### config.mk
export PLATFORM = asap7
export DESIGN_NAME = i2s_dac_tx
export DESIGN_NICKNAME = d
export VERILOG_FILES = /design/src/rtl/i2s_pkg.sv /design/src/rtl/i2s_dac_tx_sample_fifo.sv /design/src/rtl/i2s_dac_tx.sv
export SDC_FILE = /design/constraint.sdc
export NUM_CORES = 1
export LEC_CHECK = 0
export BUFFER_PORTS_ARGS = -buffer_cell BUFx3_ASAP7_75t_R
export CAP_MARGIN = 20
export CORE_AREA = 1.5 1.5 20.4 20.6
export CORNER = BC
export CTS_BUF_LIST = BUFx4_ASAP7_75t_R
export DETAILED_ROUTE_END_ITERATION = 12
export DIE_AREA = 0 0 21.9 22.1
export PLACE_DENSITY = 0.81
export SYNTH_ARGS = -nofsm -noshare
export SYNTH_HDL_FRONTEND = slang
export SYNTH_SLANG_ARGS = --single-unit
### constraint.sdc
# times in ps, capacitances in fF
create_clock -name clock -period 230 [get_ports clock]
set_input_delay 11.5 -clock clock [delete_from_list [all_inputs] [get_ports clock]]
set_output_delay 11.5 -clock clock [all_outputs]
set_load 2 [all_outputs]
### src/rtl/i2s_pkg.sv
// rtl/i2s_pkg.sv - shared types and default sizes for the I2S DAC transmit path
package i2s_pkg;

  typedef enum logic {
    CH_LEFT  = 1'b0,
    CH_RIGHT = 1'b1
  } chan_e;

  localparam int AUD_WORD_W     = 32;
  localparam int SAMPLE_W_DEF   = 24;
  localparam int FIFO_DEPTH_DEF = 4;
  localparam int CNT_W_DEF      = 16;

endpackage

### src/rtl/i2s_dac_tx_sample_fifo.sv
// rtl/i2s_dac_tx_sample_fifo.sv - per-channel sample FIFO (first-word fall-through read port)
module sample_fifo
  import i2s_pkg::*;
#(
  parameter int WIDTH = SAMPLE_W_DEF,
  parameter int DEPTH = FIFO_DEPTH_DEF
) (
  input  logic             clock,
  input  logic             reset,
  input  logic             push,
  input  logic [WIDTH-1:0] din,
  input  logic             pop,
  output logic [WIDTH-1:0] dout,
  output logic             full,
  output logic             empty
);

  localparam int PTR_W = $clog2(DEPTH);
  localparam logic [PTR_W:0] CNT_FULL = (PTR_W + 1)'(DEPTH);

  logic [WIDTH-1:0] r_mem [DEPTH];
  logic [PTR_W-1:0] r_wptr;
  logic [PTR_W-1:0] r_rptr;
  logic [PTR_W:0]   r_count;
  logic             w_do_push;
  logic             w_do_pop;

  // A push into a full FIFO is refused even when a pop happens in the same cycle.
  assign w_do_push = push && !full;
  assign w_do_pop  = pop && !empty;
  assign full      = (r_count == CNT_FULL);
  assign empty     = (r_count == '0);
  assign dout      = r_mem[r_rptr];

  always_ff @(posedge clock) begin
    if (w_do_push) begin
      r_mem[r_wptr] <= din;
    end
  end

  always_ff @(posedge clock or negedge reset) begin
    if (!reset) begin
      r_wptr  <= '0;
      r_rptr  <= '0;
      r_count <= '0;
    end else begin
      if (w_do_push) begin
        r_wptr <= r_wptr + 1'b1;
      end
      if (w_do_pop) begin
        r_rptr <= r_rptr + 1'b1;
      end
      unique case ({w_do_push, w_do_pop})
        2'b10:   r_count <= r_count + 1'b1;
        2'b01:   r_count <= r_count - 1'b1;
        default: r_count <= r_count;
      endcase
    end
  end

endmodule

### src/rtl/i2s_dac_tx.sv
// rtl/i2s_dac_tx.sv - I2S DAC serialiser slaved to codec BCLK/LRCK; I2S_DAC_TX_HOLD_LAST_EN repeats the last sample on underrun
module i2s_dac_tx
  import i2s_pkg::*;
#(
  parameter int SAMPLE_W   = SAMPLE_W_DEF,
  parameter int FIFO_DEPTH = FIFO_DEPTH_DEF,
  parameter int CNT_W      = CNT_W_DEF
) (
  input  logic                  clock,
  input  logic                  reset,
  input  logic                  aud_bclk,
  input  logic                  aud_daclrck,
  output logic                  aud_dacdat,
  input  logic [AUD_WORD_W-1:0] left_data,
  input  logic                  left_valid,
  output logic                  left_ready,
  input  logic [AUD_WORD_W-1:0] right_data,
  input  logic                  right_valid,
  output logic                  right_ready,
  output logic [CNT_W-1:0]      underrun_count
);

  localparam int BC_W = $clog2(SAMPLE_W + 1);
  localparam logic [BC_W-1:0] BC_LOAD = BC_W'(SAMPLE_W);

  logic                r_bclk_s1;
  logic                r_bclk_s2;
  logic                r_bclk_prev;
  logic                r_lrck_s1;
  logic                r_lrck_s2;
  logic                r_lrck_prev;
  logic                r_armed;
  logic [SAMPLE_W-1:0] r_shreg;
  logic [BC_W-1:0]     r_bitcnt;
  logic                r_dacdat;
  logic [CNT_W-1:0]    r_underrun_cnt;

  logic                w_fe;
  logic                w_load;
  chan_e               w_chan;
  logic                w_l_full;
  logic                w_l_empty;
  logic                w_r_full;
  logic                w_r_empty;
  logic [SAMPLE_W-1:0] w_l_dout;
  logic [SAMPLE_W-1:0] w_r_dout;
  logic                w_sel_empty;
  logic [SAMPLE_W-1:0] w_sel_dout;
  logic [SAMPLE_W-1:0] w_underrun_val;
  logic [SAMPLE_W-1:0] w_word;

  if (SAMPLE_W < AUD_WORD_W) begin : g_hi_bits
    logic w_unused_hi;
    assign w_unused_hi = ^{left_data[AUD_WORD_W-1:SAMPLE_W], right_data[AUD_WORD_W-1:SAMPLE_W]};
  end

  // Codec clocks are asynchronous; both go through identical two-flop paths so they stay aligned.
  always_ff @(posedge clock or negedge reset) begin
    if (!reset) begin
      r_bclk_s1   <= 1'b0;
      r_bclk_s2   <= 1'b0;
      r_bclk_prev <= 1'b0;
      r_lrck_s1   <= 1'b0;
      r_lrck_s2   <= 1'b0;
    end else begin
      r_bclk_s1   <= aud_bclk;
      r_bclk_s2   <= r_bclk_s1;
      r_bclk_prev <= r_bclk_s2;
      r_lrck_s1   <= aud_daclrck;
      r_lrck_s2   <= r_lrck_s1;
    end
  end

  assign w_fe   = r_bclk_prev && !r_bclk_s2;
  assign w_chan = chan_e'(r_lrck_s2);
  assign w_load = w_fe && r_armed && (r_lrck_s2 != r_lrck_prev);

  assign left_ready  = reset && !w_l_full;
  assign right_ready = reset && !w_r_full;

  sample_fifo #(
    .WIDTH (SAMPLE_W),
    .DEPTH (FIFO_DEPTH)
  ) u_fifo_left (
    .clock (clock),
    .reset (reset),
    .push  (left_valid && left_ready),
    .din   (left_data[SAMPLE_W-1:0]),
    .pop   (w_load && (w_chan == CH_LEFT)),
    .dout  (w_l_dout),
    .full  (w_l_full),
    .empty (w_l_empty)
  );

  sample_fifo #(
    .WIDTH (SAMPLE_W),
    .DEPTH (FIFO_DEPTH)
  ) u_fifo_right (
    .clock (clock),
    .reset (reset),
    .push  (right_valid && right_ready),
    .din   (right_data[SAMPLE_W-1:0]),
    .pop   (w_load && (w_chan == CH_RIGHT)),
    .dout  (w_r_dout),
    .full  (w_r_full),
    .empty (w_r_empty)
  );

  assign w_sel_empty = (w_chan == CH_RIGHT) ? w_r_empty : w_l_empty;
  assign w_sel_dout  = (w_chan == CH_RIGHT) ? w_r_dout : w_l_dout;
  assign w_word      = w_sel_empty ? w_underrun_val : w_sel_dout;

`ifdef I2S_DAC_TX_HOLD_LAST_EN
  logic [SAMPLE_W-1:0] r_last_l;
  logic [SAMPLE_W-1:0] r_last_r;

  always_ff @(posedge clock or negedge reset) begin
    if (!reset) begin
      r_last_l <= '0;
      r_last_r <= '0;
    end else if (w_load && !w_sel_empty) begin
      if (w_chan == CH_RIGHT) begin
        r_last_r <= w_sel_dout;
      end else begin
        r_last_l <= w_sel_dout;
      end
    end
  end

  assign w_underrun_val = (w_chan == CH_RIGHT) ? r_last_r : r_last_l;
`else
  assign w_underrun_val = '0;
`endif

  // Load on the LRCK edge, then one bit per BCLK fall; the pin keeps its value on the load edge.
  always_ff @(posedge clock or negedge reset) begin
    if (!reset) begin
      r_armed        <= 1'b0;
      r_lrck_prev    <= 1'b0;
      r_shreg        <= '0;
      r_bitcnt       <= '0;
      r_dacdat       <= 1'b0;
      r_underrun_cnt <= '0;
    end else if (w_fe) begin
      if (!r_armed) begin
        r_armed     <= 1'b1;
        r_lrck_prev <= r_lrck_s2;
      end else if (w_load) begin
        r_lrck_prev <= r_lrck_s2;
        r_shreg     <= w_word;
        r_bitcnt    <= BC_LOAD;
        if (w_sel_empty && (r_underrun_cnt != '1)) begin
          r_underrun_cnt <= r_underrun_cnt + 1'b1;
        end
      end else if (r_bitcnt != '0) begin
        r_dacdat <= r_shreg[SAMPLE_W-1];
        r_shreg  <= {r_shreg[SAMPLE_W-2:0], 1'b0};
        r_bitcnt <= r_bitcnt - 1'b1;
      end else begin
        r_dacdat <= 1'b0;
      end
    end
  end

  assign aud_dacdat     = r_dacdat;
  assign underrun_count = r_underrun_cnt;

endmodule

### asap7_excerpts/config.mk
# Some lines of asap7/config.mk
# A value set with ?= is a default, which the design's own settings replace.
export DONT_USE_CELLS          = *x1p*_ASAP7* *xp*_ASAP7*
export DONT_USE_CELLS          += SDF* ICG*
export MIN_ROUTING_LAYER       ?= M2
export MIN_CLK_ROUTING_LAYER   ?= M4
export MAX_ROUTING_LAYER       ?= M7
### asap7_excerpts/tech.lef
# Some lines of asap7/lef/asap7_tech_1x_201209.lef
LAYER M2
  TYPE ROUTING ;
  DIRECTION HORIZONTAL ;
  WIDTH 0.018 ;
  PITCH 0.045 0.036 ;
END M2
LAYER M3
  TYPE ROUTING ;
  DIRECTION VERTICAL ;
  PITCH 0.036 ;
  WIDTH 0.018 ;
END M3
LAYER M4
  TYPE ROUTING ;
  DIRECTION HORIZONTAL ;
  PITCH 0.048 ;
  WIDTH 0.024 ;
END M4
LAYER M5
  TYPE ROUTING ;
  DIRECTION VERTICAL ;
  PITCH 0.048 ;
  WIDTH 0.024 ;
END M5
LAYER M6
  TYPE ROUTING ;
  DIRECTION HORIZONTAL ;
  PITCH 0.064 ;
  WIDTH 0.032 ;
END M6
LAYER M7
  TYPE ROUTING ;
  DIRECTION VERTICAL ;
  PITCH 0.064 ;
  WIDTH 0.032 ;
  TYPE ROUTING ;
  DIRECTION VERTICAL ;
END M7
# Some lines of asap7/lef/asap7sc7p5t_28_R_1x_220121a.lef
SITE asap7sc7p5t
  CLASS CORE ;
  SIZE 0.054 BY 0.270 ;
END asap7sc7p5t
### asap7_excerpts/setRC.tcl
# Some lines of asap7/setRC.tcl
# kohm/um and fF/um, for estimates until the routed wires are extracted.
set_layer_rc -layer M2 -resistance 4.62311E-02 -capacitance 1.84542E-01
set_layer_rc -layer M3 -resistance 3.63251E-02 -capacitance 1.53955E-01
set_layer_rc -layer M4 -resistance 2.03083E-02 -capacitance 1.89434E-01
set_layer_rc -layer M5 -resistance 1.93005E-02 -capacitance 1.71593E-01
set_layer_rc -layer M6 -resistance 1.18619E-02 -capacitance 1.76146E-01
set_layer_rc -layer M7 -resistance 1.25311E-02 -capacitance 1.47030E-01
set_wire_rc -signal -resistance 3.23151E-02 -capacitance 1.73323E-01
set_wire_rc -clock -resistance 5.13971E-02 -capacitance 1.44549E-01
### asap7_excerpts/cells.lib
/* Parts of the Liberty data used for synthesis and timing (excerpt, values as in the source).
   Cells: for some kinds of gate, the type with the most instances after synthesis of run 1. It also
   covers part of the worst setup path after layout of run 1. Delay tables are given for some arcs
   of that path, cut to the rows and columns near its slews and loads. Of an arc's conditions, only
   those that set its delay on the path are kept. All files have the units and conditions of the
   first. Other cells, attributes and tables are omitted. */
/* asap7/lib/NLDM/asap7sc7p5t_AO_RVT_FF_nldm_211120.lib.gz */
library (asap7sc7p5t_AO_RVT_FF_nldm_211120) {
  delay_model : table_lookup;
  capacitive_load_unit (1,ff);
  leakage_power_unit : "1pW";
  time_unit : "1ps";
  voltage_unit : "1V";
  input_threshold_pct_fall : 50;
  input_threshold_pct_rise : 50;
  nom_temperature : 0;
  nom_voltage : 0.77;
  output_threshold_pct_fall : 50;
  output_threshold_pct_rise : 50;
  slew_lower_threshold_pct_fall : 10;
  slew_lower_threshold_pct_rise : 10;
  slew_upper_threshold_pct_fall : 90;
  slew_upper_threshold_pct_rise : 90;
  operating_conditions (PVT_0P77V_0C) {
    process : 1;
    temperature : 0;
    voltage : 0.77;
  }
  cell (AO21x1_ASAP7_75t_R) {
    area : 0.08748;
    leakage_power () {
      value : 82.0151;
    }
    pin (Y) {
      direction : output;
      function : "(A1 * A2) + (B)";
      max_capacitance : 46.08;
    }
    pin (A1) {
      direction : input;
      capacitance : 0.620008;
    }
    pin (A2) {
      direction : input;
      capacitance : 0.634173;
    }
    pin (B) {
      direction : input;
      capacitance : 0.634463;
    }
  }
}
/* asap7/lib/NLDM/asap7sc7p5t_INVBUF_RVT_FF_nldm_220122.lib.gz */
library (asap7sc7p5t_INVBUF_RVT_FF_nldm_211120) {
  lu_table_template (delay_template_7x7_x1) {
    variable_1 : input_net_transition;
    variable_2 : total_output_net_capacitance;
  }
  cell (BUFx24_ASAP7_75t_R) {
    area : 0.4374;
    pin (Y) {
      direction : output;
      function : "A";
      max_capacitance : 1474.56;
      timing () {
        related_pin : "A";
        timing_sense : positive_unate;
        timing_type : combinational;
        cell_fall (delay_template_7x7_x1) {
          index_1 ("20, 40");
          index_2 ("46.08, 92.16");
          values ( \
            "29.6399, 36.8843", \
            "35.6936, 42.9291" \
          );
        }
      }
    }
    pin (A) {
      direction : input;
      capacitance : 2.60735;
    }
  }
  cell (INVx1_ASAP7_75t_R) {
    area : 0.04374;
    leakage_power () {
      value : 32.6162;
    }
    pin (Y) {
      direction : output;
      function : "!A";
      max_capacitance : 46.08;
    }
    pin (A) {
      direction : input;
      capacitance : 0.683716;
    }
  }
}
/* asap7/lib/NLDM/asap7sc7p5t_OA_RVT_FF_nldm_211120.lib.gz */
library (asap7sc7p5t_OA_RVT_FF_nldm_211120) {
  lu_table_template (delay_template_7x7_x1) {
    variable_1 : input_net_transition;
    variable_2 : total_output_net_capacitance;
  }
  cell (OA211x2_ASAP7_75t_R) {
    area : 0.11664;
    pin (Y) {
      direction : output;
      function : "(A1 * B * C) + (A2 * B * C)";
      max_capacitance : 92.16;
      timing () {
        related_pin : "B";
        timing_sense : positive_unate;
        timing_type : combinational;
        when : "(A1 * !A2 * C)";
        cell_rise (delay_template_7x7_x1) {
          index_1 ("10, 20, 40, 80");
          index_2 ("1.44, 2.88, 5.76");
          values ( \
            "21.0047, 23.8775, 28.6563", \
            "23.1398, 26.0131, 30.7879", \
            "26.4805, 29.3783, 34.2161", \
            "31.1731, 34.1676, 39.0616" \
          );
        }
      }
    }
    pin (A1) {
      direction : input;
      capacitance : 0.541166;
    }
    pin (A2) {
      direction : input;
      capacitance : 0.570419;
    }
    pin (B) {
      direction : input;
      capacitance : 0.437017;
    }
    pin (C) {
      direction : input;
      capacitance : 0.447261;
    }
  }
}
/* asap7/lib/NLDM/asap7sc7p5t_SIMPLE_RVT_FF_nldm_211120.lib.gz */
library (asap7sc7p5t_SIMPLE_RVT_FF_nldm_250407) {
  lu_table_template (delay_template_7x7) {
    variable_1 : input_net_transition;
    variable_2 : total_output_net_capacitance;
  }
  cell (NAND2x1_ASAP7_75t_R) {
    area : 0.08748;
    pin (Y) {
      direction : output;
      function : "(!A) + (!B)";
      max_capacitance : 46.08;
      timing () {
        related_pin : "A";
        timing_sense : negative_unate;
        timing_type : combinational;
        cell_rise (delay_template_7x7) {
          index_1 ("40, 80, 160");
          index_2 ("0.72, 1.44");
          values ( \
            "16.4925, 19.5726", \
            "22.6271, 26.6672", \
            "31.9254, 37.2873" \
          );
        }
      }
    }
    pin (A) {
      direction : input;
      capacitance : 1.07898;
    }
    pin (B) {
      direction : input;
      capacitance : 1.08055;
    }
  }
  cell (NOR2x1_ASAP7_75t_R) {
    area : 0.08748;
    cell_leakage_power : 45.8729;
    leakage_power () {
      value : 45.8729;
    }
    pin (Y) {
      direction : output;
      function : "(!A * !B)";
      max_capacitance : 46.08;
    }
    pin (A) {
      direction : input;
      capacitance : 1.08944;
    }
    pin (B) {
      direction : input;
      capacitance : 1.10419;
    }
  }
  cell (OR2x2_ASAP7_75t_R) {
    area : 0.08748;
    pin (Y) {
      direction : output;
      function : "(A) + (B)";
      max_capacitance : 92.16;
      timing () {
        related_pin : "A";
        timing_sense : positive_unate;
        timing_type : combinational;
        cell_rise (delay_template_7x7) {
          index_1 ("5, 10");
          index_2 ("1.44, 2.88, 5.76");
          values ( \
            "14.2837, 16.639, 20.7911", \
            "15.8444, 18.1936, 22.3534" \
          );
        }
      }
    }
    pin (A) {
      direction : input;
      capacitance : 0.574119;
    }
    pin (B) {
      direction : input;
      capacitance : 0.572042;
    }
  }
  cell (OR3x1_ASAP7_75t_R) {
    area : 0.08748;
    pin (Y) {
      direction : output;
      function : "(A) + (B) + (C)";
      max_capacitance : 46.08;
      timing () {
        related_pin : "C";
        timing_sense : positive_unate;
        timing_type : combinational;
        cell_rise (delay_template_7x7) {
          index_1 ("5, 10, 20, 40");
          index_2 ("0.72, 1.44, 2.88");
          values ( \
            "10.8984, 13.0172, 16.9539", \
            "12.4113, 14.5187, 18.4588", \
            "14.7393, 16.8763, 20.8382", \
            "17.8005, 19.9272, 23.8788" \
          );
        }
      }
    }
    pin (A) {
      direction : input;
      capacitance : 0.653695;
    }
    pin (B) {
      direction : input;
      capacitance : 0.613187;
    }
    pin (C) {
      direction : input;
      capacitance : 0.646268;
    }
  }
}
/* asap7/lib/NLDM/asap7sc7p5t_SEQ_RVT_FF_nldm_220123.lib */
library (asap7sc7p5t_SEQ_RVT_FF_nldm_220123) {
  lu_table_template (delay_template_7x7) {
    variable_1 : input_net_transition;
    variable_2 : total_output_net_capacitance;
  }
  cell (DFFASRHQNx1_ASAP7_75t_R) {
    area : 0.37908;
    pin (QN) {
      direction : output;
      function : "IQN";
      max_capacitance : 46.08;
      timing () {
        related_pin : "CLK";
        timing_sense : non_unate;
        timing_type : rising_edge;
        cell_fall (delay_template_7x7) {
          index_1 ("5, 10, 20");
          index_2 ("2.88, 5.76");
          values ( \
            "46.7566, 56.3899", \
            "48.2945, 57.9249", \
            "51.0991, 60.73" \
          );
        }
      }
    }
    pin (CLK) {
      direction : input;
      capacitance : 0.503152;
    }
    pin (D) {
      direction : input;
      capacitance : 0.623429;
    }
    pin (RESETN) {
      direction : input;
      capacitance : 0.802909;
    }
    pin (SETN) {
      direction : input;
      capacitance : 1.16446;
    }
    ff (IQN,IQNN) {
      clear : "!SETN";
      clocked_on : "CLK";
      next_state : "!D";
      preset : "!RESETN";
    }
  }
  cell (DFFHQNx1_ASAP7_75t_R) {
    area : 0.2916;
    leakage_power () {
      value : 150.698;
    }
    pin (QN) {
      direction : output;
      function : "IQN";
      max_capacitance : 46.08;
    }
    pin (CLK) {
      direction : input;
      capacitance : 0.52201;
    }
    pin (D) {
      direction : input;
      capacitance : 0.62135;
    }
    ff (IQN,IQNN) {
      clocked_on : "CLK";
      next_state : "!D";
    }
  }
}
# Use of the excerpt's cells after synthesis of run 1
# synth_cells_by_type
lib_cell	n	total_area_um2
AO21x1	237	20.733
NOR2x1	227	19.858
DFFHQNx1	192	55.987
INVx1	135	5.905
OA211x2	98	11.431
NAND2x1	82	7.173
DFFASRHQNx1	67	25.398
OR3x1	51	4.461
OR2x2	20	1.750
other types (31)	226	23.138
total	1335	175.835

# Slew, load and delay along the final worst setup path of run 1
# With extracted wires. A load is pins plus wire; the timer also models wire resistance, so a delay can differ from the table's value at that load.
# layout_launch
path_kind	reg2reg
launch_clock_arrival_ps	70.4
# layout_arcs
lib_cell	arc	edge_in_out	wire_delay_in_ps	in_slew_ps	load_cap_fF	cell_delay_ps	t_out_ps
DFFASRHQNx1	CLK->QN	rise->fall	0.0	13.3	3.38	50.8	121.2
BUFx24	A->Y	fall->fall	0.1	29.9	55.14	26.4	147.8
NAND2x1	A->Y	fall->rise	37.7	119.5	0.47	25.6	211.1
OA211x2	B->Y	rise->rise	0.0	25.4	0.69	22.5	233.6
OR3x1	C->Y	rise->rise	0.1	10.7	1.54	14.8	248.5
OA211x2	B->Y	rise->rise	0.4	12.5	0.67	20.0	268.9
OR2x2	A->Y	rise->rise	0.1	8.6	0.70	14.2	283.1
# layout_capture
arrival_time_ps	283.2
t_required_ps	285.3
path_slack_ps	2.1

==> results of run 1 <==
==> logic make-up after synthesis <==
group	Yosys count	share of synthesized area, %
simple gates	435	21.99
xor+xnor	29	2.720
other cells	1	0.02488
buf+inv	229	7.504
compound gates	382	21.48
flops	259	46.29
==> cells in the mapped netlist (all sizes together) (4+ instances only) <==
library cell,count,area (µm²)
AND2,4,0.3499
AND3,24,2.129
AND4,9,0.9623
AO21,238,20.83
AOI21,5,0.5832
BUF,92,7.173
DFFASRHQN,67,25.40
DFFHQN,192,55.99
INV,137,6.022
NAND2,83,7.319
NOR2,227,19.86
OA21,10,1.021
OA211,98,11.43
OAI21,24,2.799
OR2,21,1.866
OR3,51,4.461
OR4,11,1.137
XNOR2,27,4.447
==> report_power, final <==
| group | internal, mW | total, mW | switching (mW) |
|---|---|---|---|
| clock | 0.741 | 1.34 | 0.604 |
| combinational | 2.07 | 3.63 | 1.56 |
| sequential | 3.08 | 3.72 | 0.647 |
| total | 5.89 | 8.70 | 2.81 |
==> final timing paths <==
| check | from | end | slack [ps] | cells past startpoint |
|---|---|---|---|---|
| worst min-delay path | left_data[10] | u_fifo_left.r_mem[0][10]$_DFFE_PP_ | 4 | 6 |
| worst min register to register | r_lrck_s1$_DFF_PN0_ | r_lrck_s2$_DFF_PN0_ | 32 | 1 |
| worst max-delay path | u_fifo_right.r_rptr[1]$_DFFE_PN0P_ | r_shreg[7]$_DFFE_PN0P_ | 2 | 6 |
| worst max register to register | u_fifo_right.r_rptr[1]$_DFFE_PN0P_ | r_shreg[7]$_DFFE_PN0P_ | 2 | 6 |
| min in group asynchronous | reset | underrun_count[10]$_DFFE_PN0P_ | 10 | 6 |
| max in group asynchronous | reset | r_shreg[7]$_DFFE_PN0P_ | 167 | 7 |
==> per-layer routing <==
metal  track usage, %  vias to the layer above
M1                  -                     5125
M4              1.736                      113
M3              17.96                      605
M6                  0                        0
M2              18.08                     6634
M5              2.323                        0
M7                  0                        -
==> state kept, by name, indices dropped and copies added, names as in the netlist, 2 cells and up <==
signal	cells
u_fifo_right.r_rptr	2
underrun_count	16
u_fifo_left.r_count	3
u_fifo_right.r_wptr	2
u_fifo_left.r_mem	96
u_fifo_left.r_wptr	2
u_fifo_right.r_count	3
r_bitcnt	5
u_fifo_right.r_mem	96
r_shreg	24
u_fifo_left.r_rptr	2
==> worst min-delay path: stages <==
cell and delay [ps]:
BUFx2 10, BUFx2 12, BUFx2 12, BUFx3 11, BUFx2 14, AO21x1 15
==> final cells by class <==
type	instances	share of cell area [%]
inverters	137	2.822
repair buffers	370	14.10
clock buffers	72	3.444
tie cells	67	1.373
flip-flops and latches	259	38.14
multi-input cells	846	38.09
clock inverters	5	0.1162
well taps	140	1.913
==> timing repair <==
item | in CTS | in global routing
hold buffers | 249 | 3
hold endpoints to repair | 267 | 5
setup buffers | 0 | 2
resized for setup | 0 | 1
setup endpoints to repair | 0 | 19
==> metrics list, run 1 <==
* Pleak: 122.4 nW
- Worst slack, placed: 10.09 ps
* Routed WL: 3.317 mm
- Count of different cell masters after synthesis: 40
- Unrepaired setup endpoints after global routing: no
- Final estimated routing congestion in global placement: 0.5534
- The run finished with clean final reports.
- Power Total: 8.696 mW
- For this design the ratio of total power to cell area is 40750 nW/µm².
- Walking the worst path, the cells encountered are BUFx24 > NAND2x1 > OA211x2 > OR3x1 > OA211x2 > OR2x2.
* Area of combinational cells with multiple inputs: 81.27 µm²
- Max-cap violation count: 0
- Sum Neg Setup Slack: 0 ps
* Final instance count without filler cells: 1896
- Residual DRC: 0
* Largest net degree at the start of global routing: 96
- FMAX: 4388 MHz
- Across the whole layout, storage elements account for 81.39 µm².
- In the routed layout, each cell is associated on average with a via count of 6.581.
- Most frequent cells in the layout: BUFx2, AO21x1, NOR2x1
* Fraction of the cycle the final worst path needs: 99.09%
* Clock latency reported for the late side of the worst-skew pair: 71 ps
- The floorplan has 70 rows.
* Top layer reached by signal wires: M5
- Die Height: 22.10 µm
- WL M2: 1.220 mm
- Final Setup Violations: 0
* Die area: 484.0 µm²
- Final antenna diode count: 0
- During placement, the flow inserted port buffers numbering 72.
* Relative area change from synthesis to final layout: 21.35%
- STA classifies the critical path endpoint as a register.
- Wire segments on M3 add up to 1.689 mm in the final route.
- Required time worst endpoint: 285 ps
- Setup ws final: 2.104 ps
- Syn Area/Cell: 0.1317 µm²
* Longest Clk Path Bufs: 3
- Register clock-pin slew on the reported worst setup and hold paths: 13 ps
- Number of nets with antenna violations after detailed routing: 0
- The floorplan step set the die width to 21.90 µm.
- Global-route usage over all layers: 8.276%
- The clock net in this run drives a total of 259 sinks.
- Yosys warns: 1
- The finished cells cover 213.4 µm².
- Clock Skew: 4.500 ps
- The max-slew violation total from the final report is 0.
- The number of endpoints with negative hold slack in the final report was 0.
* Detailed-routing iteration count for the pre-antenna-repair pass: 4
- Dividing the detail-routed wire length by the instance count gives 1.749 µm.
* Detailed router's first-iteration violation count: 218
- The tree is rooted in a BUFx4.
* Slowest cell on crit path: DFFASRHQNx1
- Counting the buffers created by CTS gives 45.
- The routed design could run at a clock period as short as 227.9 ps.
- Vias post-DR: 12477
- After synthesis the cells add up to 175.8 µm².
- Synthesis handed over a netlist of 1335 instances.
- In this run, placement finished with an instance count of 1565.
* First-pass GRT wire length: 5.450 mm
- VDD sags by at most 12300 µV.
* Amount of wire on M4 after detailed routing: 288 µm
- On the worst path, the slowest cell contributes a delay of 51 ps.
- Most common cell type on the critical path: OA211x2
* Fin nets: 1796
* Category of the most critical setup path: register to register
- After filler insertion, the fill cell instance count of the layout stands at 1742.
- Minimum hold slack: 3.828 ps
* Clock tree from TritonCTS: built
* Cell class contributing the biggest share of worst-path delay: simple AND/OR/NAND/NOR gates
- The share of the Yosys chip area taken by registers is 46.29%.
- CTS built an H-tree with a depth of 2.
- Count of buffering cells on the critical path with inverters included: 1
- Detailed placement ended at an HPWL of 2.070 mm.
- For this configuration, the core starts out at a cell density of 49.37%.
- Vias in the first global route: 11987
- Cell Area, Placed: 187.2 µm²
* Final cell utilization of the core: 59.91%
- 89 I/O pins were placed.
* GRT Residual Overflow: 0
- Of all flip-flops after synthesis, the portion carrying an async set or reset was 25.87%.
- At the pin with the least slew margin, the transition time is 122.3 ps.
- Arr. time, crit path: 283 ps
* Most common cell after layout, fill and taps aside: BUFx2
* Min-delay worst type: input port to register
- The synthesized design contains 259 register bits.
- In this run the worst path has a maximum fanout of 60.
- CORE AREA: 356.2 µm²
- STA classifies the critical path startpoint as a register.
- Most used flip-flop cell after synthesis: DFFHQNx1
- Worst slew margin relative to its limit: 61.78%
- In the final layout, the share of cells above drive strength 1 is 34.85%.
Note: power is estimated with default switching activity, not from simulation.
==> run 2: changes to the inputs <==
==> constraint.sdc (replaced) <==
# times in ps, capacitances in fF
create_clock -name clock -period 235 [get_ports clock]
set_input_delay 11.75 -clock clock [delete_from_list [all_inputs] [get_ports clock]]
set_output_delay 11.75 -clock clock [all_outputs]
set_load 2 [all_outputs]
==> metrics list, run 2 (same netlist as run 1, synthesis figures left out) <==
- The area of the die came to 484.0 µm² (unchanged).
- Leaving out fill and tap cells, the most frequent cell in the layout is BUFx2.
* Fraction of layout instances using a drive strength above 1: 35.39% (+0.54 points)
- The average detailed-routed wire length per instance was 1.750 µm (about the same).
- CORE AREA: 356.2 µm² (unchanged)
- Clock latency reported for the late side of the worst-skew pair: 70 ps (about the same)
* Final std cell area, no fill: 213.5 µm² (about the same)
* Count of cells along the worst hold path: 6 (unchanged)
- Largest net degree at the start of global routing: 96 (unchanged)
- Min-delay worst type: input port to register
- The number of antenna cells inserted is 0 (unchanged).
- Leading registers by flop count: u_fifo_left.r_mem (96), u_fifo_right.r_mem (96), r_shreg (24)
* Unrepaired setup endpoints after global routing: no
* Cts bufs inserted: 44 (-2.2%)
* Final cell utilization of the core: 59.95% (about the same)
* Residual DRC: 0 (unchanged)
- The critical path data required time is 299 ps (+13 ps).
- Clock Skew: 4.577 ps (+0.07679 ps)
* Die Height: 22.10 µm (unchanged)
* CTS H-tree lvls: 2 (unchanged)
* Routed WL: 3.335 mm (+0.54%)
* Chip Width: 21.90 µm (unchanged)
- The leakage power figure was 121.8 nW (-0.46%).
- The final worst-path cycle share was 99.28% (+0.19 points).
- The cell area power density is 39920 nW/µm² (-2.0%).
* Critical Path Source Type: register
- The setup path with the least slack is of type register to register.
* Relative area change from synthesis to final layout: 21.44% (about the same)
* Worst-path maximum fanout: 39 (-35%)
- The total number of placement rows is 70 (unchanged).
- Global-route usage over all layers: 8.300% (+0.024 points)
- The total of buffers placed on input and output ports came to 72 (unchanged).
* Setup ws final: 1.695 ps (-0.4091 ps)
- The antenna violation net count after detailed routing is 0 (unchanged).
- In this design, the largest share of critical-path delay is due to simple AND/OR/NAND/NOR gates.
- Detailed-routing iteration count for the pre-antenna-repair pass: 4 (unchanged)
* FMAX: 4286 MHz (-2.3%)
- In this run the worst setup path begins at u_fifo_right.r_count[0]$_DFFE_PN0P_.
* GRT Residual Overflow: 0 (unchanged)
* Count of buffering cells on the critical path with inverters included: 2 (+1)
- Amount of wire on M4 after detailed routing: 285 µm (-1.0%)
- M3 wire length: 1.732 mm (+2.5%)
* Reg2reg start: u_fifo_right.r_count[0]$_DFFE_PN0P_
- Power Total: 8.525 mW (-2.0%)
- CP cell instances: NAND2x1 > OA211x2 > AND3x1 > BUFx6f > NOR2x1 > AO21x1 > BUFx2
- The TritonCTS sink count was 259 (unchanged).
- Clk root buf: BUFx4
- The sum of negative setup slack is 0 ps (unchanged).
- The minimum clock period after layout was 233.3 ps (+5.409 ps).
- Worst supply voltage drop on vdd: 14210 µV (+16%)
* WL M2: 1.207 mm (-1.1%)
- The worst slack at placement was 12.97 ps (+2.886 ps).
* Count of final hold-check violations: 0 (unchanged)
- The worst hold path begins at left_data[16].
- Number of filler instances in the final layout: 1755 (+0.75%)
* Register clock-pin slew on the reported worst setup and hold paths: 14 ps (about the same)
- Fin nets: 1806 (+0.56%)
* Vias in the first global route: 11909 (-0.65%)
- For hold timing, the worst endpoint is u_fifo_left.r_mem[2][16]$_DFFE_PP_.
- Slowest cell on crit path: DFFASRHQNx1
- The setup violation total in the final timing report was 0 (unchanged).
* Clock tree from TritonCTS: built
- The worst slew margin relative to its limit is 56.34% (-5.4 points).
- Detailed router's first-iteration violation count: 253 (+16%)
* Worst flop-to-flop path endpoint: u_fifo_right.r_mem[3][6]$_DFFE_PP_
- Final max-slew violation count: 0 (unchanged)
- In the layout the commonest cells are BUFx2, AO21x1, NOR2x1.
- The buffer depth of the longest clock path came to 3 (unchanged).
- The number of cells on the worst reg-to-reg path is 7 (+1).
- The number of top-level pins is 89 (unchanged).
* Max-cap violation count: 0 (unchanged)
- The run finished with clean final reports.
- The detailed-placement wirelength estimate is 2.098 mm (+1.4%).
- Endpoint kind of the worst setup timing path: register
* Vias per inst: 6.588 (+0.11%)
- Arr. time, crit path: 297 ps (+14 ps)
- Register-to-Register Setup Slack: 2 ps (about the same)
- Max stage delay on crit path: 51 ps (about the same)
- Transition time of the tightest slew-check pin: 139.7 ps (+17.39 ps)
* Cell Area, Placed: 186.6 µm² (-0.31%)
* Vias post-DR: 12556 (+0.63%)
- The initial cell density of the core came to 49.37% (unchanged).
- The wire length of the first global-routing pass is 5.465 mm (+0.28%).
- Final estimated routing congestion in global placement: 0.5642 (+2.0%)
## run 2: cell count changes in the layout (fill, tap and decap cells not counted), moves of 2 or more
cell,delta
INVx2,+7
BUFx4,-5
INVx1,-3
BUFx2,+11
BUFx3,+2
## run 2: stage by stage
stage	hold slack, ps	instances
global route	1.649	1906
CTS	1.616	1902
finish	4.681	1906
floorplan	-5.154	1401
detailed placement	12.05	1563
global placement	12.09	1563
## run 2: timing repair
| action | in CTS | in global routing |
|---|---|---|
| setup endpoints to repair | 0 | 15 |
| hold buffers | 263 | 0 |
| setup buffers | 0 | 4 |
| endpoints found under the hold margin | 266 | 0 |
| resized for setup | 0 | 1 |
## run 2: power by group
group | total (mW) | switching, mW | internal [mW]
combinational | 3.60 | 1.54 | 2.06
sequential | 3.65 | 0.635 | 3.01
clock | 1.28 | 0.599 | 0.682
## run 2: final cells by class
cell class	count	area, µm²	share of cell area, %
Inverter	137	6.022	2.820
Timing Repair Buffer	381	30.49	14.28
Clock inverter	9	0.5249	0.2458
Tie cell	67	2.931	1.372
Clock buffer	67	6.838	3.202
Tap cell	140	4.082	1.912
Multi-Input combinational cell	846	81.27	38.06
Sequential cell	259	81.39	38.11
## run 2: worst max-delay path by stage
stage                                                     to  slack [ps]  cells after the start
after floorplan                underrun_count[9]$_DFFE_PN0P_          19                      7
after global placement        underrun_count[13]$_DFFE_PN0P_          16                      5
after detailed placement      underrun_count[13]$_DFFE_PN0P_          13                      5
after CTS                 u_fifo_right.r_mem[0][2]$_DFFE_PP_           7                      7
after global routing                 r_shreg[10]$_DFFE_PN0P_         0.3                      7
final                     u_fifo_right.r_mem[3][6]$_DFFE_PP_           2                      7
## run 2: routing by layer
| layer | vias up | track usage [%] | share of wire, % |
|---|---|---|---|
| M1 | 5143 | - | - |
| M4 | 103 | 1.656 | 8.5 |
| M7 | - | 0 | 0 |
| M6 | 0 | 0 | 0 |
| M3 | 600 | 18.08 | 52 |
| M2 | 6710 | 18.35 | 36 |
| M5 | 0 | 2.106 | 3.3 |
## run 2: tightest hold or removal path: stages
cell	delay, ps
BUFx2	10
BUFx2	12
BUFx2	12
BUFx3	11
BUFx2	14
AO21x1	15
==> run 3: changes to the inputs <==
--- a/config.mk
+++ b/config.mk
@@ -12,7 +12,8 @@
 export CTS_BUF_LIST = BUFx4_ASAP7_75t_R
 export DETAILED_ROUTE_END_ITERATION = 12
 export DIE_AREA = 0 0 21.9 22.1
-export PLACE_DENSITY = 0.81
+export GPL_TIMING_DRIVEN = 0
+export PLACE_DENSITY = 0.76
 export SYNTH_ARGS = -nofsm -noshare
 export SYNTH_HDL_FRONTEND = slang
 export SYNTH_SLANG_ARGS = --single-unit
==> metrics list, run 3 (same netlist as run 1, synthesis figures left out) <==
- The run finished with clean final reports.
* Clk root buf: BUFx4
- The level count of the clock H-tree was 2 (unchanged).
* Sum Neg Setup Slack: 0 ps (unchanged)
- The average detailed-routed wire length per instance came to 2.034 µm (+16%).
* Initial cell density of the core: 49.37% (unchanged)
- Count of final hold-check violations: 0 (unchanged)
- The detailed-routed wire length on M4 is 391 µm (+37%).
- The buffer depth of the longest clock path is 3 (unchanged).
- Worst-path maximum fanout: 10 (-74%)
* Cell class contributing the biggest share of worst-path delay: buffers and inverters
* Site row count: 70 (unchanged)
- First-pass GRT wire length: 6.140 mm (+12%)
- Max stage delay on crit path: 50 ps (about the same)
* Vias per inst: 6.913 (+4.9%)
* Power Total: 8.497 mW (-0.32%)
* GRT Residual Overflow: 0 (unchanged)
- The area of the die came to 484.0 µm² (unchanged).
- The share of layout cells above drive strength 1 was 35.93% (+0.54 points).
- Category of the most critical setup path: register to register
* Residual DRC: 0 (unchanged)
- Endpoint kind of the worst setup timing path: register
* Cell area power density: 39730 nW/µm² (-0.47%)
- The worst setup path is launched from a register.
- The y dimension of the die came to 22.10 µm (unchanged).
* Boundary Pins: 89 (unchanged)
- Port Buffer Count: 72 (unchanged)
- The worst hold slack was 3.306 ps (-1.375 ps).
- The worst endpoint data arrival time is 296 ps (about the same).
* Count of buffering cells on the critical path with inverters included: 4 (+2)
* Most frequent cells in the layout: BUFx2, AO21x1, NOR2x1
- Vias in the first global route: 12324 (+3.5%)
* Detailed-placement wirelength estimate: 2.551 mm (+22%)
- Worst slew margin relative to its limit: 25.98% (-30 points)
* Routed WL: 3.920 mm (+18%)
- Slowest cell on crit path: DFFASRHQNx1
* Final antenna diode count: 0 (unchanged)
- Max-cap violation count: 0 (unchanged)
- The largest registers in the layout are u_fifo_left.r_mem (96), u_fifo_right.r_mem (96), r_shreg (24).
- Worst supply voltage drop on vdd: 11030 µV (-22%)
- Traced cell by cell, the critical path runs through NAND2x1 > OA211x2 > BUFx3 > AND3x1 > BUFx3 > BUFx2 > AO21x1 > BUFx2.
* Pleak: 121.4 nW (-0.33%)
- The tightest min-delay check is of the input port to register type.
- Clock Skew: 5.388 ps (+0.8108 ps)
* Detailed router's first-iteration violation count: 238 (-5.9%)
- The M3 layer wire length in the routed design was 1.940 mm (+12%).
- Final max-slew violation count: 0 (unchanged)
* Fin nets: 1831 (+1.4%)
- Relative area change from synthesis to final layout: 21.62%
- The maximum clock rate came to 4321 MHz (+0.82%).
- Cts bufs inserted: 44 (unchanged)
- Final Setup Violations: 0 (unchanged)
- The M2 wire length was 1.462 mm (+21%).
- The final worst-path cycle share was 98.47% (-0.81 points).
- Clock tree from TritonCTS: built
* Global-route usage over all layers: 9.681% (+1.4 points)
- Chip Width: 21.90 µm (unchanged)
- The length of the first detailed-routing pass in iterations came to 4 (unchanged).
* Transition time of the tightest slew-check pin: 236.9 ps (+97.15 ps)
- Clock latency reported for the late side of the worst-skew pair: 73 ps (+3 ps)
- Time the final worst path needs with I/O delays and setup: 231.4 ps (-1.900 ps)
- The via count came to 13322 (+6.1%).
- Final estimated routing congestion in global placement: 0.5710 (+1.2%)
- Clk sinks: 259 (unchanged)
- The setup slack of the critical path after layout is 3.596 ps (+1.900 ps).
- The post-CTS clock slew at the launch and capture registers of the worst setup and hold paths is 13 ps (about the same).
* Most common cell after layout, fill and taps aside: BUFx2
- The worst slack at placement is -36.01 ps (-48.98 ps).
- Required time worst endpoint: 300 ps (about the same)
* Number of nets with antenna violations after detailed routing: 0 (unchanged)
- The standard cell core area is 356.2 µm² (unchanged).
* Final cell utilization of the core: 60.04% (+0.090 points)
- The maximum number of pins on one net before global-route repair was 68 (-29%).
==> run 3: repair_timing <==
item,4_1_cts,5_1_grt
setup buffers,0,7
endpoints found under the hold margin,266,6
hold buffers,231,4
resized for setup,0,5
setup endpoints to repair,0,86
==> run 3: final timing paths <==
check | startpoint | slack [ps] | depth (start not counted) | endpoint
max in group asynchronous | reset | 168 | 3 | r_shreg[6]$_DFFE_PN0P_
setup / recovery | u_fifo_left.r_count[0]$_DFFE_PN0P_ | 4 | 8 | u_fifo_left.r_mem[0][19]$_DFFE_PP_
hold reg to reg | r_lrck_s1$_DFF_PN0_ | 33 | 1 | r_lrck_s2$_DFF_PN0_
hold / removal | left_data[9] | 3 | 6 | u_fifo_left.r_mem[3][9]$_DFFE_PP_
min in group asynchronous | reset | 9 | 3 | u_fifo_left.r_rptr[1]$_DFFE_PN0P_
setup reg to reg | u_fifo_left.r_count[0]$_DFFE_PN0P_ | 4 | 8 | u_fifo_left.r_mem[0][19]$_DFFE_PP_
==> run 3: power breakdown <==
part / switching [mW] / internal, mW
clock network: 0.603 / 0.642
registers: 0.628 / 3.01
logic: 1.61 / 2.00
==> run 3: layout make-up <==
cell class / instances / area (µm²)
Buffer: 92 / 7.261
Clock buffer: 63 / 6.430
Clock inverter: 9 / 0.4811
Fill cell: 1816 / 142.3
Inverter: 137 / 6.036
Multi-Input combinational cell: 846 / 81.21
Sequential cell: 259 / 81.39
Tap cell: 140 / 4.082
Tie cell: 67 / 2.931
Timing Repair Buffer: 314 / 24.04
==> run 3: routing by layer <==
metal	global-route usage (%)	up-vias	part of all wire [%]
M7	0	-	0
M6	0	0	0
M5	2.514	0	3.2
M4	1.975	123	10
M3	20.08	843	49
M2	22.51	7165	37
M1	-	5191	-
==> run 3: worst register-to-register path, stage delays in order (launching register included) <==
cell and delay (ps):
DFFASRHQNx1 50, NAND2x1 21, OA211x2 23, BUFx3 19, AND3x1 22, BUFx3 24, BUFx2 30, AO21x1 20
BUFx2 13
==> run 3: per-stage QoR <==
step / area, µm² / std cells
4_1_cts: 212.9 / 1916
6_report: 213.9 / 1927
2_1_floorplan: 178.7 / 1401
5_1_grt: 213.9 / 1927
3_3_place_gp: 189.1 / 1613
3_5_place_dp: 189.1 / 1613
